<file path="config.mk">
export PLATFORM = ihp-sg13g2
export DESIGN_NAME = prog_loader
export DESIGN_NICKNAME = d
export VERILOG_FILES = /design/src/rtl/prog_loader.sv
export SDC_FILE = /design/constraint.sdc
export NUM_CORES = 1
export LEC_CHECK = 0
export BUFFER_PORTS_ARGS = -buffer_cell sg13g2_buf_2
export CORE_MARGIN = 22
export CORE_UTILIZATION = 54
export DETAILED_ROUTE_END_ITERATION = 6
export PLACE_DENSITY = 0.76
export SETUP_SLACK_MARGIN = 0.2
export SLEW_MARGIN = 25
export SYNTH_ARGS = -nofsm -noshare
export SYNTH_HDL_FRONTEND = slang
export SYNTH_SLANG_ARGS = --single-unit
</file>
<file path="constraint.sdc">
create_clock -name clk -period 2 [get_ports clk]
set_input_delay 0.6 -clock clk [delete_from_list [all_inputs] [get_ports clk]]
set_output_delay 0.6 -clock clk [all_outputs]
set_load 0.01 [all_outputs]
</file>
<file path="src/rtl/prog_loader.sv">
// Byte-stream program loader: frames LEN, LEN data words and a checksum, writing and read-back verifying each word.
// Each word needs 2 cycles after its last byte (write, then verify); byte_ready is low during those cycles and outside a load.
module prog_loader #(
  parameter logic [15:0] BASE_ADDR = 16'h0000,
  parameter int unsigned TIMEOUT   = 1000000
) (
  input  logic        clk,
  input  logic        rst,
  input  logic        start,
  input  logic        byte_valid,
  input  logic [7:0]  byte_data,
  output logic        byte_ready,
  output logic        mem_write,
  output logic [15:0] mem_addr,
  output logic [15:0] mem_wdata,
  input  logic [15:0] mem_rdata,
  output logic        core_hold,
  output logic        done,
  output logic [1:0]  err
);

  typedef enum logic [3:0] {
    S_IDLE, S_LEN_HI, S_LEN_LO, S_DAT_HI, S_DAT_LO, S_WRITE,
    S_VERIFY, S_SUM_HI, S_SUM_LO, S_DONE, S_ERROR
  } state_t;

  state_t      state, state_nx;
  logic [15:0] addr_nx, wdata_nx, count, count_nx, sum, sum_nx;
  logic [7:0]  hi_byte, hi_nx;
  logic [31:0] timer, timer_nx;
  logic        done_nx;
  logic [1:0]  err_nx;
  logic        accept;

  always_ff @(posedge clk) begin
    if (rst) begin
      state     <= S_IDLE;
      mem_addr  <= BASE_ADDR;
      mem_wdata <= '0;
      hi_byte   <= '0;
      count     <= '0;
      sum       <= '0;
      timer     <= '0;
      done      <= 1'b0;
      err       <= 2'b00;
    end else begin
      state     <= state_nx;
      mem_addr  <= addr_nx;
      mem_wdata <= wdata_nx;
      hi_byte   <= hi_nx;
      count     <= count_nx;
      sum       <= sum_nx;
      timer     <= timer_nx;
      done      <= done_nx;
      err       <= err_nx;
    end
  end

  always_comb begin
    state_nx   = state;
    addr_nx    = mem_addr;
    wdata_nx   = mem_wdata;
    hi_nx      = hi_byte;
    count_nx   = count;
    sum_nx     = sum;
    timer_nx   = timer;
    done_nx    = done;
    err_nx     = err;
    byte_ready = (state == S_LEN_HI) || (state == S_LEN_LO) || (state == S_DAT_HI) ||
                 (state == S_DAT_LO) || (state == S_SUM_HI) || (state == S_SUM_LO);
    mem_write  = (state == S_WRITE);
    core_hold  = !((state == S_IDLE) || (state == S_DONE) || (state == S_ERROR));
    accept     = byte_valid && byte_ready;

    // Idle-gap watchdog; the case below only moves state on an accepted byte, so no conflict.
    if (byte_ready) begin
      if (accept) begin
        timer_nx = '0;
      end else if ((TIMEOUT != 0) && (timer >= TIMEOUT - 32'd1)) begin
        state_nx = S_ERROR;
        err_nx   = 2'b11;
      end else begin
        timer_nx = timer + 32'd1;
      end
    end

    case (state)
      S_IDLE, S_DONE, S_ERROR: begin
        if (start) begin
          done_nx  = 1'b0;
          err_nx   = 2'b00;
          sum_nx   = '0;
          timer_nx = '0;
          addr_nx  = BASE_ADDR;
          state_nx = S_LEN_HI;
        end
      end
      S_LEN_HI: if (accept) begin
        hi_nx    = byte_data;
        state_nx = S_LEN_LO;
      end
      S_LEN_LO: if (accept) begin
        count_nx = {hi_byte, byte_data};
        state_nx = ({hi_byte, byte_data} == 16'h0000) ? S_SUM_HI : S_DAT_HI;
      end
      S_DAT_HI: if (accept) begin
        hi_nx    = byte_data;
        state_nx = S_DAT_LO;
      end
      S_DAT_LO: if (accept) begin
        wdata_nx = {hi_byte, byte_data};
        state_nx = S_WRITE;
      end
      S_WRITE: state_nx = S_VERIFY;
      S_VERIFY: begin
        if (mem_rdata != mem_wdata) begin
          err_nx   = 2'b01;
          state_nx = S_ERROR;
        end else begin
          sum_nx   = sum + mem_wdata;
          count_nx = count - 16'd1;
          addr_nx  = mem_addr + 16'd1;
          state_nx = (count == 16'd1) ? S_SUM_HI : S_DAT_HI;
        end
      end
      S_SUM_HI: if (accept) begin
        hi_nx    = byte_data;
        state_nx = S_SUM_LO;
      end
      S_SUM_LO: if (accept) begin
        if ({hi_byte, byte_data} == sum) begin
          done_nx  = 1'b1;
          state_nx = S_DONE;
        end else begin
          err_nx   = 2'b10;
          state_nx = S_ERROR;
        end
      end
      default: state_nx = S_IDLE;
    endcase
  end

endmodule

</file>
<file path="ihp-sg13g2_excerpts/config.mk">
# Excerpt of ihp-sg13g2/config.mk
# The design's config.mk overrides what is set with ?=.
export DONT_USE_CELLS += \
sg13g2_lgcp_1 \
sg13g2_sighold \
sg13g2_slgcp_1 \
sg13g2_dfrbp_2
export MIN_ROUTING_LAYER    ?= Metal2
export MAX_ROUTING_LAYER    ?= Metal5
</file>
<file path="ihp-sg13g2_excerpts/tech.lef">
# Excerpt of ihp-sg13g2/lef/sg13g2_tech.lef
LAYER Metal1
  TYPE ROUTING ;
  DIRECTION HORIZONTAL ;
  PITCH 0.42 ;
  WIDTH 0.16 ;
END Metal1
LAYER Metal2
  TYPE ROUTING ;
  DIRECTION VERTICAL ;
  PITCH 0.48 ;
  WIDTH 0.20 ;
END Metal2
LAYER Metal3
  TYPE ROUTING ;
  DIRECTION HORIZONTAL ;
  PITCH 0.42 ;
  WIDTH 0.20 ;
END Metal3
LAYER Metal4
  TYPE ROUTING ;
  DIRECTION VERTICAL ;
  PITCH 0.48 ;
  WIDTH 0.20 ;
END Metal4
LAYER Metal5
  TYPE ROUTING ;
  DIRECTION HORIZONTAL ;
  PITCH 0.42 ;
  WIDTH 0.20 ;
END Metal5
# Excerpt of ihp-sg13g2/lef/sg13g2_stdcell.lef
SITE CoreSite
  CLASS CORE ;
  SIZE 0.48 BY 3.78 ;
END CoreSite
</file>
<file path="ihp-sg13g2_excerpts/setRC.tcl">
# Excerpt of ihp-sg13g2/setRC.tcl
# Resistance in kohm and capacitance in pF, per um of wire. Final timing uses extracted values instead.
set_layer_rc -layer Metal2 -resistance 2.53519E-03 -capacitance 1.69121E-04
set_layer_rc -layer Metal3 -resistance 1.54329E-03 -capacitance 1.82832E-04
set_layer_rc -layer Metal4 -resistance 6.31424E-04 -capacitance 1.66454E-04
set_layer_rc -layer Metal5 -resistance 6.84051E-04 -capacitance 8.57431E-05
set_wire_rc -signal -resistance 2.07259E-03 -capacitance 1.73072E-04
set_wire_rc -clock -resistance 2.48603E-03 -capacitance 1.44812E-04
</file>
<file path="ihp-sg13g2_excerpts/cells.lib">
/* An excerpt, not the whole library; the values are those that the flow read. Cells: for some kinds
   of gate, the type with the most total area after synthesis (run 1). Some cells of the worst setup
   path after layout (run 1) are included. Some of that path's arcs have their delay table, in full.
   Other cells, attributes and tables are omitted. */
/* ihp-sg13g2/lib/sg13g2_stdcell_typ_1p20V_25C.lib */
library (sg13g2_stdcell_typ_1p20V_25C) {
  delay_model : table_lookup;
  capacitive_load_unit (1,pf);
  leakage_power_unit : "1pW";
  time_unit : "1ns";
  voltage_unit : "1V";
  nom_temperature : 25;
  nom_voltage : 1.2;
  operating_conditions (sg13g2_stdcell_typ_1p20V_25C) {
    process : 1;
    temperature : 25;
    voltage : 1.2;
  }
  lu_table_template (TIMING_DELAY_7x7ds1) {
    variable_1 : input_net_transition;
    variable_2 : total_output_net_capacitance;
  }
  cell (sg13g2_dfrbpq_1) {
    area : 48.9888;
    cell_leakage_power : 510.516;
    pin (Q) {
      direction : "output";
      function : "IQ";
    }
    pin (CLK) {
      direction : "input";
      capacitance : 0.00276968;
      rise_capacitance : 0.00296935;
      fall_capacitance : 0.00253673;
    }
    pin (D) {
      direction : "input";
      capacitance : 0.00141962;
      rise_capacitance : 0.00140953;
      fall_capacitance : 0.00142972;
    }
    pin (RESET_B) {
      direction : "input";
      capacitance : 0.00508666;
      rise_capacitance : 0.00509659;
      fall_capacitance : 0.00507838;
    }
    ff (IQ,IQN) {
      clear : "RESET_B'";
      clocked_on : "CLK";
      next_state : "D";
    }
  }
  cell (sg13g2_nand2_1) {
    area : 7.2576;
    cell_leakage_power : 81.2456;
    pin (Y) {
      direction : "output";
      function : "!(A*B)";
    }
    pin (A) {
      direction : "input";
      capacitance : 0.00288593;
      rise_capacitance : 0.00292764;
      fall_capacitance : 0.00284422;
    }
    pin (B) {
      direction : "input";
      capacitance : 0.00297812;
      rise_capacitance : 0.00309603;
      fall_capacitance : 0.0028602;
    }
  }
  cell (sg13g2_nand3_1) {
    area : 9.072;
    pin (Y) {
      direction : "output";
      function : "!(A*B*C)";
      timing () {
        related_pin : "A";
        timing_sense : negative_unate;
        timing_type : combinational;
        cell_fall (TIMING_DELAY_7x7ds1) {
          index_1 ("0.0186, 0.0966, 0.174, 0.3294, 0.6408, 1.263, 2.5074");
          index_2 ("0.001, 0.0234, 0.039, 0.0648, 0.108, 0.18, 0.3");
          values ( \
            "0.0439296, 0.180243, 0.273306, 0.426913, 0.684112, 1.11264, 1.82685", \
            "0.0694206, 0.217081, 0.310674, 0.464647, 0.722055, 1.15111, 1.86538", \
            "0.0856332, 0.252329, 0.347774, 0.502035, 0.759518, 1.18809, 1.90242", \
            "0.108146, 0.311207, 0.416124, 0.575859, 0.834069, 1.2623, 1.97746", \
            "0.140848, 0.401689, 0.527262, 0.708536, 0.98259, 1.41476, 2.12781", \
            "0.187646, 0.531913, 0.692326, 0.915855, 1.23504, 1.70455, 2.43509", \
            "0.254861, 0.712685, 0.926169, 1.21319, 1.61689, 2.17871, 2.99382" \
          );
        }
      }
    }
    pin (A) {
      direction : "input";
      capacitance : 0.00287977;
      rise_capacitance : 0.00291574;
      fall_capacitance : 0.0028438;
    }
    pin (B) {
      direction : "input";
      capacitance : 0.00300949;
      rise_capacitance : 0.00311491;
      fall_capacitance : 0.00290407;
    }
    pin (C) {
      direction : "input";
      capacitance : 0.00297917;
      rise_capacitance : 0.00310025;
      fall_capacitance : 0.00285809;
    }
  }
  cell (sg13g2_nor2_1) {
    area : 7.2576;
    cell_leakage_power : 82.9235;
    pin (Y) {
      direction : "output";
      function : "!(A+B)";
    }
    pin (A) {
      direction : "input";
      capacitance : 0.00304068;
      rise_capacitance : 0.00301218;
      fall_capacitance : 0.00306918;
    }
    pin (B) {
      direction : "input";
      capacitance : 0.00291906;
      rise_capacitance : 0.00299277;
      fall_capacitance : 0.00284534;
    }
  }
  cell (sg13g2_nor4_2) {
    area : 21.7728;
    pin (Y) {
      direction : "output";
      function : "!(A+B+C+D)";
      timing () {
        related_pin : "B";
        timing_sense : negative_unate;
        timing_type : combinational;
        cell_rise (TIMING_DELAY_7x7ds1) {
          index_1 ("0.0186, 0.0966, 0.174, 0.3294, 0.6408, 1.263, 2.5074");
          index_2 ("0.001, 0.0468, 0.078, 0.1296, 0.216, 0.36, 0.6");
          values ( \
            "0.106402, 0.381209, 0.565723, 0.870422, 1.38039, 2.23012, 3.64633", \
            "0.131772, 0.407908, 0.592791, 0.898184, 1.40872, 2.25888, 3.6756", \
            "0.148284, 0.429142, 0.614416, 0.91995, 1.43094, 2.28123, 3.69725", \
            "0.171035, 0.469407, 0.655678, 0.961455, 1.47611, 2.32276, 3.73989", \
            "0.198486, 0.541047, 0.735455, 1.04524, 1.55715, 2.40812, 3.82583", \
            "0.229612, 0.652975, 0.869757, 1.19948, 1.724, 2.5772, 3.99471", \
            "0.283305, 0.82364, 1.08197, 1.45514, 2.02385, 2.90841, 4.33699" \
          );
        }
      }
    }
    pin (A) {
      direction : "input";
      capacitance : 0.00575888;
      rise_capacitance : 0.00569235;
      fall_capacitance : 0.0058254;
    }
    pin (B) {
      direction : "input";
      capacitance : 0.00571716;
      rise_capacitance : 0.00569981;
      fall_capacitance : 0.0057345;
    }
    pin (C) {
      direction : "input";
      capacitance : 0.00567206;
      rise_capacitance : 0.00570015;
      fall_capacitance : 0.00564397;
    }
    pin (D) {
      direction : "input";
      capacitance : 0.00553397;
      rise_capacitance : 0.00571868;
      fall_capacitance : 0.00534926;
    }
  }
  cell (sg13g2_xnor2_1) {
    area : 14.5152;
    cell_leakage_power : 194.767;
    pin (Y) {
      direction : "output";
      function : "!(A^B)";
      timing () {
        related_pin : "B";
        timing_sense : non_unate;
        timing_type : combinational;
        cell_rise (TIMING_DELAY_7x7ds1) {
          index_1 ("0.0186, 0.0966, 0.174, 0.3294, 0.6408, 1.263, 2.5074");
          index_2 ("0.001, 0.0234, 0.039, 0.0648, 0.108, 0.18, 0.3");
          values ( \
            "0.04714, 0.18021, 0.270233, 0.418857, 0.667403, 1.08137, 1.77114", \
            "0.0754391, 0.216223, 0.306536, 0.455278, 0.70431, 1.11826, 1.80917", \
            "0.0931871, 0.250497, 0.341779, 0.490536, 0.739384, 1.15429, 1.84316", \
            "0.117208, 0.310498, 0.410206, 0.56315, 0.812356, 1.22616, 1.91621", \
            "0.149833, 0.402467, 0.524303, 0.697577, 0.959387, 1.37655, 2.06584", \
            "0.191337, 0.52849, 0.685582, 0.903255, 1.20989, 1.66133, 2.36013", \
            "0.243792, 0.692733, 0.905899, 1.19166, 1.58563, 2.13011, 2.91259" \
          );
        }
      }
    }
    pin (A) {
      direction : "input";
      capacitance : 0.00562179;
      rise_capacitance : 0.00565498;
      fall_capacitance : 0.0055886;
    }
    pin (B) {
      direction : "input";
      capacitance : 0.00508831;
      rise_capacitance : 0.00510961;
      fall_capacitance : 0.00506701;
    }
  }
}
</file>
# ---- The excerpt's cells in the synthesized netlist (run 1)
# cell_type count total_area_um2
set synth_cell_usage {}
lappend synth_cell_usage {dfrbpq_1 111 5437.8}
lappend synth_cell_usage {xnor2_1 58 841.9}
lappend synth_cell_usage {nor2_1 93 675.0}
lappend synth_cell_usage {nand2_1 80 580.6}
lappend synth_cell_usage {nand3_1 27 244.9}
lappend synth_cell_usage {nor4_2 3 65.3}
lappend synth_cell_usage {{types not in the excerpt (30)} 433 4400.8}
lappend synth_cell_usage {total 805 12246.3}

# ---- Slew, load and delay along the final worst setup path (run 1)
# With extracted wires. A load is pins plus wire; the timer also models wire resistance, so a delay can differ from the table's value at that load.
dict set report layout_path_start {
  path_kind {input to register}
  input_arrival_ns 0.6000
}
# cell_type pins edge_in_out wire_delay_in_ns in_slew_ns load_pF arc_delay_ns
set layout_path_arcs {}
lappend layout_path_arcs {buf_2 {A -> X} {fall -> fall} 0.0000 0.0001 0.0056 0.0585}
lappend layout_path_arcs {xnor2_1 {B -> Y} {fall -> rise} 0.0000 0.0213 0.0158 0.1363}
lappend layout_path_arcs {nand4_1 {B -> Y} {rise -> fall} 0.0004 0.1627 0.0094 0.1856}
lappend layout_path_arcs {nor4_2 {B -> Y} {fall -> rise} 0.0001 0.1470 0.0085 0.1879}
lappend layout_path_arcs {a22oi_1 {B2 -> Y} {rise -> fall} 0.0001 0.1431 0.0170 0.1567}
lappend layout_path_arcs {nor4_2 {C -> Y} {fall -> rise} 0.0004 0.1361 0.0119 0.1904}
lappend layout_path_arcs {buf_1 {A -> X} {rise -> rise} 0.0002 0.1643 0.0075 0.1206}
lappend layout_path_arcs {nand3_1 {B -> Y} {rise -> fall} 0.0001 0.0438 0.0123 0.1314}
lappend layout_path_arcs {nor3_2 {C -> Y} {fall -> rise} 0.0001 0.1282 0.0122 0.1290}
lappend layout_path_arcs {nand3_1 {A -> Y} {rise -> fall} 0.0001 0.1214 0.0059 0.1081}
lappend layout_path_arcs {xor2_1 {B -> X} {fall -> fall} 0.0000 0.0856 0.0047 0.1181}
lappend layout_path_arcs {nor2_1 {B -> Y} {fall -> rise} 0.0000 0.0581 0.0025 0.0564}
dict set report layout_path_end {
  t_arrival_ns 2.1808
  t_required_ns 2.1793
  slack_ns -0.0015
}

==> summary.md, run 1 <==
| Metric | Value |
|---|---|
| Violated checks | max-fanout violations, negative setup slack |
| Flop2flop setup slack | 0.04 ns |
| Share of the synthesized area in the top cell type | 44.40% |
| Dpl ws | -0.3375 ns |
| Min Hold Slack | 0.2707 ns |
| Drt total wl | 24140 um |
| Initial DRC count | 474 |
| FF-to-FF End | mem_addr[15] |
| Global-route wire length before repair | 38020 um |
| Clock Tree Buf Depth | 2 |
| WL Metal2 | 13300 um |
| Yosys synthesis warning count | 1 |
| Final setup violation count | 1 |
| PortBufs | 65 |
| Tap Count | 0 |
| Drt pass-1 iters | 5 |
| Initial antenna violation count | 0 |
| Core Footprint | 0.02215 mm2 |
| Hold Startpoint | timer[25] |
| Hold Path Depth | 1 |
| Global route overflow | 0 |
| Worst-Skew Late Latency | 0.30 ns |
| Ports | 66 |
| Largest cells by area after synthesis | dfrbpq_1 44%, xnor2_1 6.9%, nor2_1 5.5% |
| Post-Syn Instances | 805 |
| Cell taking the most area after synthesis | dfrbpq_1 |
| Share of layout cells above drive strength 1 | 14.57% |
| Synth Cell Area | 0.01225 mm2 |
| Placed cell area | 0.01384 mm2 |
| CTS tree | done |
| Main synth FF type | dfrbpq_1 |
| HP Class | flip-flop to flip-flop |
| Metal3 WL | 9508 um |
| CTS Sinks | 111 |
| Post-CTS Hold Buffers | 0 |
| Final Hold Fails | 0 |
| Final nets | 1093 |
| Setup WS post-layout | -0.001502 ns |
| Die extent in x | 194.6 um |
| Arr. time, crit path | 2.18 ns |
| Power Density | 348.3 mW/mm2 |
| Clock Pin Slew Worst Setup and Hold Paths | 0.03 ns |
| Clock Skews | 0.003103 ns |
| WL/cell | 22.68 um |
| Leak pwr | 517.5 nW |
| Worst Reg-to-Reg Cells | 11 |
| RSZ-0062 raised after global routing | true |
| Placer Congestion | 0.5183 |
| Pin count of the biggest net entering global routing | 17 |
| H-tree depth | 4 |
| Synth Register Bits | 111 |
| Vias in the first global route | 5959 |
| Outcome | finished, violations left |
| Post-synth top cells | 111 x dfrbpq_1, 93 x nor2_1, 80 x nand2_1, 58 x xnor2_1, 54 x a21oi_1 |
| CTS Buf Count | 17 |
| Synth cell types | 36 |
| Final period utilization | 100.1% |
| Synth-to-Final Area Change | 23.13% |
| Worst r2r src | mem_wdata[15] |
| Fmax | 499.6 MHz |
| Worst hold endpoint | timer[25] |
| Post-route cell area | 0.01508 mm2 |
| Crit path kind | input port to flip-flop |
| Crit path required time | 2.18 ns |
| Top-count cell post-synth | dfrbpq_1 |
| Seq/Total Area, Yosys | 44.40% |
| Gr usage total | 8.437% |
| Peak fanout along the critical path | 3 |
| Site row count | 39 |
| Sum Neg Setup Slack | -0.001502 ns |
| DP Wirelength | 18650 um |
| Syn Area/Cell | 15.21 um2 |
| Slew Limit Fails | 0 |
| Critical path endpoint category | flip-flop |
| Relative slew slack | 86.67% |
| Metal4 WL | 1326 um |
| DR vias | 6197 |
| Starting Density | 55.30% |
| Max-fanout violation count | 1 |
| Maximum vdd drop | 11820 uV |
| Slew of the pin with the lowest slew margin | 0.3343 ns |
| Vias/cell | 5.824 |
| # diodes | 0 |
| Top sig layer | Metal4 |
| Die Area | 0.03787 mm2 |
| Startpoint class of the critical path | input port |
| Routed Antenna Nets | 0 |
| Die H | 194.6 um |
| Root buffer cell | buf_8 |
| # DRC | 0 |
| Fin crit period | 2.002 ns |
| Final Util | 68.08% |
| Max-cap viol count | 0 |
==> worst max-delay path, cell delays in order <==
cell and delay, ns:
buf_2 0.06, xnor2_1 0.14, nand4_1 0.19, nor4_2 0.19, a22oi_1 0.16, nor4_2 0.19, buf_1 0.12, nand3_1 0.13
nor3_2 0.13, nand3_1 0.11, xor2_1 0.12, nor2_1 0.06
==> cell families (layout without fill, tap and decap cells) <==
| kind of cell | Yosys count | count (layout) | synth area share (%) |
|---|---|---|---|
| buf+inv | 92 | 241 | 5.941 |
| mux | 18 | 18 | 2.667 |
| simple gates | 350 | 350 | 24.92 |
| other cells | 1 | 111 | 0.05926 |
| flops | 111 | 111 | 44.40 |
| compound gates | 151 | 151 | 12.29 |
| xor+xnor | 82 | 82 | 9.719 |
==> sequential cells by signal, summed over array words and instances (netlist names) <==
signal / cells
done: 1
mem_wdata: 16
count: 16
hi_byte: 8
mem_addr: 16
err: 2
state: 4
sum: 16
timer: 32
==> cell type report <==
class	count	area, um2
clock buffers	17	749.3
flip-flops and latches	111	5465
clock inverters	1	5.443
inverters	33	183.3
multi-input cells	601	6156
fillers	1122	7069
tie cells	111	805.6
repair buffers	190	1715
==> cell usage in the layout (no fill, tap or decap) <==
| cell | n |
|---|---|
| nor4_1 | 18 |
| nand3_1 | 27 |
| nor3_1 | 26 |
| and4_1 | 1 |
| or3_1 | 5 |
| or4_1 | 5 |
| and3_1 | 1 |
| xnor2_1 | 58 |
| o21ai_1 | 52 |
| nor4_2 | 4 |
| nor2_1 | 90 |
| mux2_1 | 18 |
| and2_2 | 1 |
| dfrbpq_1 | 96 |
| nor2b_1 | 9 |
| nand2_1 | 76 |
| a21oi_1 | 50 |
| tiehi | 111 |
| buf_2 | 83 |
| and2_1 | 28 |
| inv_2 | 2 |
| nor3_2 | 3 |
| buf_4 | 6 |
| nand2_2 | 5 |
| nor2_2 | 6 |
| buf_16 | 18 |
| a21oi_2 | 4 |
| a221oi_1 | 9 |
| nand4_1 | 19 |
| nand2b_1 | 13 |
| xor2_1 | 24 |
| a22oi_1 | 24 |
| a21o_1 | 12 |
| inv_1 | 32 |
| nor2b_2 | 3 |
| buf_8 | 5 |
| buf_1 | 95 |
| or2_1 | 7 |
| nand3b_1 | 3 |
| dfrbpq_2 | 15 |
==> metrics by stage <==
| step | total power [mW] | cells |
|---|---|---|
| 2_1_floorplan | 3.303 | 915 |
| 3_3_place_gp | 3.410 | 1017 |
| 3_5_place_dp | 3.412 | 1017 |
| 4_1_cts | 5.251 | 1045 |
| 5_1_grt | 5.404 | 1064 |
| 6_report | 5.252 | 1064 |
==> per-layer routing <==
metal	global-route usage, %	vias to the layer above
Metal2	22.62	2720
Metal5	0	-
Metal1	-	3238
Metal3	12.12	239
Metal4	0.2672	0
==> power breakdown <==
group	switching, mW	total, mW	internal [mW]
combinational	0.230	0.387	0.156
clock	0.620	1.82	1.20
sequential	0.0144	3.05	3.03
total	0.864	5.25	4.39
==> repair_timing <==
action | CTS | global route
setup buffers | 10 | 19
resized for setup | 21 | 35
pin swaps | 14 | 20
endpoints found under the setup margin | 47 | 59
==> worst max-delay path by stage <==
stage                   end  slack, ns           from  depth (start not counted)
6_report       mem_addr[15]     -0.002  mem_rdata[15]                         12
5_1_grt        mem_addr[15]      -0.07  mem_rdata[14]                         12
4_1_cts        mem_addr[15]       0.07  mem_rdata[14]                         11
3_5_place_dp   mem_addr[15]      -0.34   mem_rdata[0]                         12
3_3_place_gp   mem_addr[15]      -0.29   mem_rdata[0]                         12
2_1_floorplan  mem_addr[12]      -0.10  mem_rdata[11]                         11
Note: power is estimated with default switching activity, not from simulation.
==> inputs of run 2 (changes only) <==
Settings changed: CAP_MARGIN set to 20, CORE_UTILIZATION 54 to 35, PLACE_DENSITY 0.76 to 0.52.
==> run 2 against run 1 <==
  * The run still ends with max-fanout violations, negative setup slack unresolved
  * Sequential cell count unchanged
  * First-iteration DRC count down 37%
  * Count of clock-buffer cells in the layout did not move
  * Critical path type unchanged
==> summary.md, run 2 (synthesized netlist as in run 1, its figures left out) <==
| Metric | Value |
|---|---|
| Outcome | finished, violations left |
| Violated checks | max-fanout violations, negative setup slack |
| CTS tree | done |
| DR vias | 6064 (-2.1%) |
| Die H | 231.1 um (+19%) |
| Slew Limit Fails | 0 (unchanged) |
| Crit path required time | 2.18 ns (about the same) |
| Final nets | 1131 (+3.5%) |
| Die Area | 0.05339 mm2 (+41%) |
| Drt pass-1 iters | 5 (unchanged) |
| Initial antenna violation count | 0 (unchanged) |
| Tap Count | 0 (unchanged) |
| Initial DRC count | 300 (-37%) |
| Clock Tree Buf Depth | 2 (unchanged) |
| Crit path kind | input port to flip-flop |
| Synth-to-Final Area Change | 30.43% |
| Drt total wl | 26010 um (+7.8%) |
| Pwr Total | 5.341 mW (+1.7%) |
| # diodes | 0 (unchanged) |
| Reg with most FFs | timer |
| GRT busiest layer | Metal2 |
| Final setup violation count | 6 (+5) |
| Worst-Skew Late Latency | 0.30 ns (about the same) |
| Share of layout cells above drive strength 1 | 16.79% (+2.2 points) |
| Relative slew slack | 80.82% (-5.8 points) |
| Dpl ws | -0.3506 ns (-0.01316 ns) |
| DP Wirelength | 20350 um (+9.2%) |
| Commonest non-fill, non-tap cell in the layout | buf_1 |
| Max-fanout violation count | 1 (unchanged) |
| Fmax | 490.5 MHz (-1.8%) |
| Metal4 usage | 0.06520% (-0.20 points) |
| RSZ-0062 raised after global routing | true |
| Metal3 usage | 10.01% (-2.1 points) |
| Final period utilization | 101.9% (+1.9 points) |
| Fin crit period | 2.039 ns (+0.03744 ns) |
| # DRC | 0 (unchanged) |
| Max reg flops | 32 (unchanged) |
| Root buffer cell | buf_8 |
| CTS Sinks | 111 (unchanged) |
| Starting Density | 35.41% (-20 points) |
| Arr. time, crit path | 2.22 ns (+0.04 ns) |
| Die extent in x | 231.1 um (+19%) |
| Clock Skews | 0.003388 ns (+0.0002851 ns) |
| HP Class | flip-flop to flip-flop |
| Maximum vdd drop | 7280 uV (-38%) |
| Setup WS post-layout | -0.03894 ns (-0.03744 ns) |
| Gr usage total | 6.439% (-2.0 points) |
| Final Hold Fails | 0 (unchanged) |
| WL/cell | 23.60 um (+4.0%) |
| Ports | 66 (unchanged) |
| Core Footprint | 0.03458 mm2 (+56%) |
| Slew of the pin with the lowest slew margin | 0.4809 ns (+0.1466 ns) |
| Metal2 Track Usage GR | 16.39% (-6.2 points) |
| Clock Pin Slew Worst Setup and Hold Paths | 0.03 ns (about the same) |
| Global-route wire length before repair | 40140 um (+5.6%) |
| Critical path endpoint category | flip-flop |
| H-tree depth | 4 (unchanged) |
| Most frequent cells in the layout | 112 x buf_1, 111 x tiehi, 98 x dfrbpq_1, 88 x nor2_1, 83 x buf_2 |
| Vias in the first global route | 6145 (+3.1%) |
| Placer Congestion | 0.5075 (-2.1%) |
| Routed Antenna Nets | 0 (unchanged) |
| Power Density | 334.3 mW/mm2 (-4.0%) |
| CTS Buf Count | 17 (unchanged) |
| Global route overflow | 0 (unchanged) |
| Vias/cell | 5.503 (-5.5%) |
| Site row count | 49 (+26%) |
| Leak pwr | 1250 nW (+140%) |
| Peak fanout along the critical path | 3 (unchanged) |
| Fill cells | 2096 (+87%) |
| Min Hold Slack | 0.2704 ns (-0.0002460 ns) |
| PortBufs | 65 (unchanged) |
| Pin count of the biggest net entering global routing | 17 (unchanged) |
| Post-CTS Hold Buffers | 0 (unchanged) |
| Startpoint class of the critical path | input port |
| Max-cap viol count | 0 (unchanged) |
## run 2: cell count changes in the layout (fill, tap and decap cells not counted), moves of 3 or more
cell and delta:
buf_1 +17, nor3_1 -3, buf_16 +8, buf_8 +14, nor3_2 +3
## run 2: through the flow
step                      cell area (um2)  std cells  util [%]  setup TNS, ns
after floorplan                     13050        915         -        -0.2406
after global placement              14030       1033     40.58         -8.596
after detailed placement            14030       1033     40.58         -8.987
after CTS                           15170       1073     43.85              0
after global routing                15970       1102     46.19         -1.492
final                               15970       1102     46.19        -0.1229
## run 2: power by group
group,internal [mW],switching [mW],total (mW)
Clock,1.20,0.640,1.84
Combinational,0.207,0.248,0.455
Sequential,3.03,0.0142,3.05
## run 2: worst paths after layout
kind / startpoint / endpoint / slack [ns] / cells after the start
setup / recovery: mem_rdata[13] / mem_addr[12] / -0.04 / 14
hold reg to reg: timer[24] / timer[24] / 0.27 / 1
setup reg to reg: mem_wdata[1] / mem_addr[12] / 0.02 / 13
hold / removal: timer[24] / timer[24] / 0.27 / 1
## run 2: layout make-up
class | count | area (um2) | area share (%)
repair buffers | 228 | 2517 | 15.75
inverters | 33 | 217.7 | 1.363
tie cells | 111 | 805.6 | 5.043
clock inverters | 1 | 5.443 | 0.03408
clock buffers | 17 | 749.3 | 4.691
flip-flops and latches | 111 | 5461 | 34.19
multi-input cells | 601 | 6218 | 38.93
## run 2: critical path, cell delays in order
cell,delay [ns]
buf_16,0.06
xnor2_1,0.10
nand4_1,0.13
buf_2,0.11
nor4_2,0.19
a22oi_1,0.17
nor4_2,0.19
buf_1,0.11
nand4_1,0.11
buf_2,0.12
nor2_2,0.07
nand3_1,0.09
xor2_1,0.12
nor2_2,0.05
## run 2: repair_timing
item | CTS | global route
pin swaps | 19 | 46
setup buffers | 22 | 29
gates resized for setup | 35 | 70
setup endpoints to repair | 46 | 52
## run 2: metal layers
| metal | routed length, um | up-vias |
|---|---|---|
| Metal5 | 44 | - |
| Metal3 | 10960 | 96 |
| Metal2 | 14320 | 2645 |
| Metal1 | - | 3318 |
| Metal4 | 682 | 5 |
==> inputs of run 3 (changes only) <==
Settings changed: CTS_BUF_LIST set to sg13g2_buf_4 sg13g2_buf_8, PLACE_DENSITY 0.52 to not set.
Clock period 2 ns to 2.1 ns, I/O delays scaled along.
==> run 3 against run 2 <==
  * The flow finishes with violations (max-fanout violations)
  * Die area stayed put
  * Largest cell class unchanged
  * Final cell count shrank 5.4%
  * Register-to-register slack improved by 0.11 ns
  * Sequential cell count did not move
==> summary.md, run 3 (synthesized netlist as in run 1, its figures left out) <==
| Metric | Value |
|---|---|
| Crit path required time | 2.22 ns (+0.04 ns) |
| CP Buf/Inv Count | 3 (-1) |
| Ports | 66 (unchanged) |
| Max-fanout violation count | 1 (unchanged) |
| Global-route wire length before repair | 38660 um (-3.7%) |
| Die H | 231.1 um (unchanged) |
| Critical path endpoint category | flip-flop |
| Initial antenna violation count | 0 (unchanged) |
| RSZ-0062 raised after global routing | true |
| Routed Antenna Nets | 0 (unchanged) |
| Reg with most FFs | timer |
| Most frequent cells in the layout | 111 x tiehi, 107 x dfrbpq_1, 87 x nor2_1, 84 x buf_2, 73 x nand2_1 |
| WL/cell | 23.99 um (+1.7%) |
| Die extent in x | 231.1 um (unchanged) |
| Clock Skews | 0.007710 ns (+0.004321 ns) |
| Final period utilization | 98.66% |
| HP Class | flip-flop to flip-flop |
| Share of layout cells above drive strength 1 | 15.72% (-1.1 points) |
| Slew of the pin with the lowest slew margin | 0.3294 ns (-0.1515 ns) |
| Pwr Total | 4.349 mW (-19%) |
| DR vias | 6014 (-0.82%) |
| Commonest non-fill, non-tap cell in the layout | tiehi |
| Placed cell area | 0.01378 mm2 (-1.8%) |
| # DRC | 0 (unchanged) |
| Clock Pin Slew Worst Setup and Hold Paths | 0.03 ns (about the same) |
| Crit path max-delay cell type | nand4_1 |
| Placer Congestion | 0.5085 (+0.20%) |
| # diodes | 0 (unchanged) |
| DP Wirelength | 19390 um (-4.7%) |
| Fin crit period | 2.072 ns |
| Global route overflow | 0 (unchanged) |
| Violated checks | max-fanout violations |
| Power Density | 291.5 mW/mm2 (-13%) |
| Clock Tree Buf Depth | 2 (unchanged) |
| CTS Sinks | 111 (unchanged) |
| Site row count | 49 (unchanged) |
| Drt total wl | 25030 um (-3.8%) |
| Tap Count | 0 (unchanged) |
| Max-cap viol count | 0 (unchanged) |
| Fmax | 482.7 MHz |
| Peak fanout along the critical path | 3 (unchanged) |
| PortBufs | 65 (unchanged) |
| Setup WS post-layout | 0.02812 ns (+0.06706 ns) |
| CTS tree | done |
| CP top delay family | simple AND/OR/NAND/NOR gates |
| Starting Density | 35.41% (unchanged) |
| Drt pass-1 iters | 5 (unchanged) |
| Min Hold Slack | 0.2729 ns (+0.002517 ns) |
| Vias/cell | 5.766 (+4.8%) |
| CP peak stage delay | 0.21 ns (+0.02 ns) |
| Core Footprint | 0.03458 mm2 (unchanged) |
| Post-Place Cells | 1009 (-2.3%) |
| Synth-to-Final Area Change | 21.79% |
| Final Hold Fails | 0 (unchanged) |
| Gr usage total | 6.167% (-0.27 points) |
| Crit path kind | input port to flip-flop |
| H-tree depth | 4 (unchanged) |
| Relative slew slack | 86.86% (+6.0 points) |
| Leak pwr | 1297 nW (+3.8%) |
| Root buffer cell | buf_8 |
| Startpoint class of the critical path | input port |
| Die Area | 0.05339 mm2 (unchanged) |
| Outcome | finished, violations left |
| Pin count of the biggest net entering global routing | 17 (unchanged) |
| Dpl ws | -0.2948 ns (+0.05583 ns) |
| Final nets | 1072 (-5.2%) |
| CTS Buf Count | 17 (unchanged) |
| Slew Limit Fails | 0 (unchanged) |
| Post-route cell area | 0.01492 mm2 (-6.6%) |
| Fin cells | 1043 (-5.4%) |
| Max reg flops | 32 (unchanged) |
| Arr. time, crit path | 2.19 ns (-0.03 ns) |
| Final setup violation count | 0 (-6) |
| Initial DRC count | 352 (+17%) |
| Vias in the first global route | 5864 (-4.6%) |
| Worst-path cell chain | buf_16, xnor2_1, buf_2, nand4_1, nor4_2, a22oi_1, nor4_2, nand4_1, buf_2, nor2_2, nand3_1, xor2_1, nor2_2 |
| Maximum vdd drop | 9843 uV (+35%) |
| Worst-Skew Late Latency | 0.24 ns (-0.06 ns) |
## run 3: cell count changes in the layout (fill, tap and decap cells not counted), sizes merged
cell	delta
buf	-59
## run 3: metrics by stage
step,TNS (ns),util (%)
6_report,0,43.13
5_1_grt,-0.7925,43.13
4_1_cts,0,41.52
3_5_place_dp,-6.514,39.85
3_3_place_gp,-5.866,39.85
2_1_floorplan,-0.03280,-
## run 3: worst paths after layout
kind | from | to | slack [ns] | depth (start not counted)
worst min register to register | timer[23] | timer[23] | 0.27 | 1
worst max register to register | mem_wdata[5] | mem_addr[12] | 0.13 | 12
worst max-delay path | mem_rdata[15] | mem_addr[12] | 0.03 | 13
worst min-delay path | timer[23] | timer[23] | 0.27 | 1
## run 3: routing by layer
layer / part of all wire, % / global-route usage, % / vias to the layer above / wire [um]
Metal5: 0.088 / 0 / - / 22
Metal4: 3.1 / 0.08966 / 3 / 775
Metal3: 42 / 9.552 / 142 / 10630
Metal2: 54 / 15.71 / 2675 / 13600
Metal1: - / - / 3194 / -
## run 3: worst register-to-register path, stage by stage (launching register included)
cell      delay, ns
dfrbpq_1       0.25
buf_1          0.13
xnor2_1        0.10
nand4_1        0.22
nor4_2         0.21
a22oi_1        0.17
nor4_2         0.20
nand4_1        0.13
buf_2          0.12
nor2_2         0.06
nand3_1        0.09
xor2_1         0.12
nor2_2         0.05
## run 3: report_power, final
part           total, mW  internal, mW  switching [mW]
Clock               1.10         0.592           0.504
Combinational      0.354         0.136           0.218
Sequential          2.90          2.88          0.0144
Total               4.35          3.61           0.736
## run 3: layout make-up
type                            instances  area, um2
Inverter                               33      212.3
Tie cell                              111      805.6
Clock buffer                           17      401.0
Clock inverter                          1      5.443
Sequential cell                       111       5445
Fill cell                            2122      19670
Multi-Input combinational cell        601       6236
Timing Repair Buffer                  169       1811
## run 3: timing repair
item | CTS | global route
setup buffers | 7 | 9
gates resized for setup | 20 | 63
setup endpoints to repair | 42 | 57
hold buffers | 0 | 0
pin swaps | 19 | 23
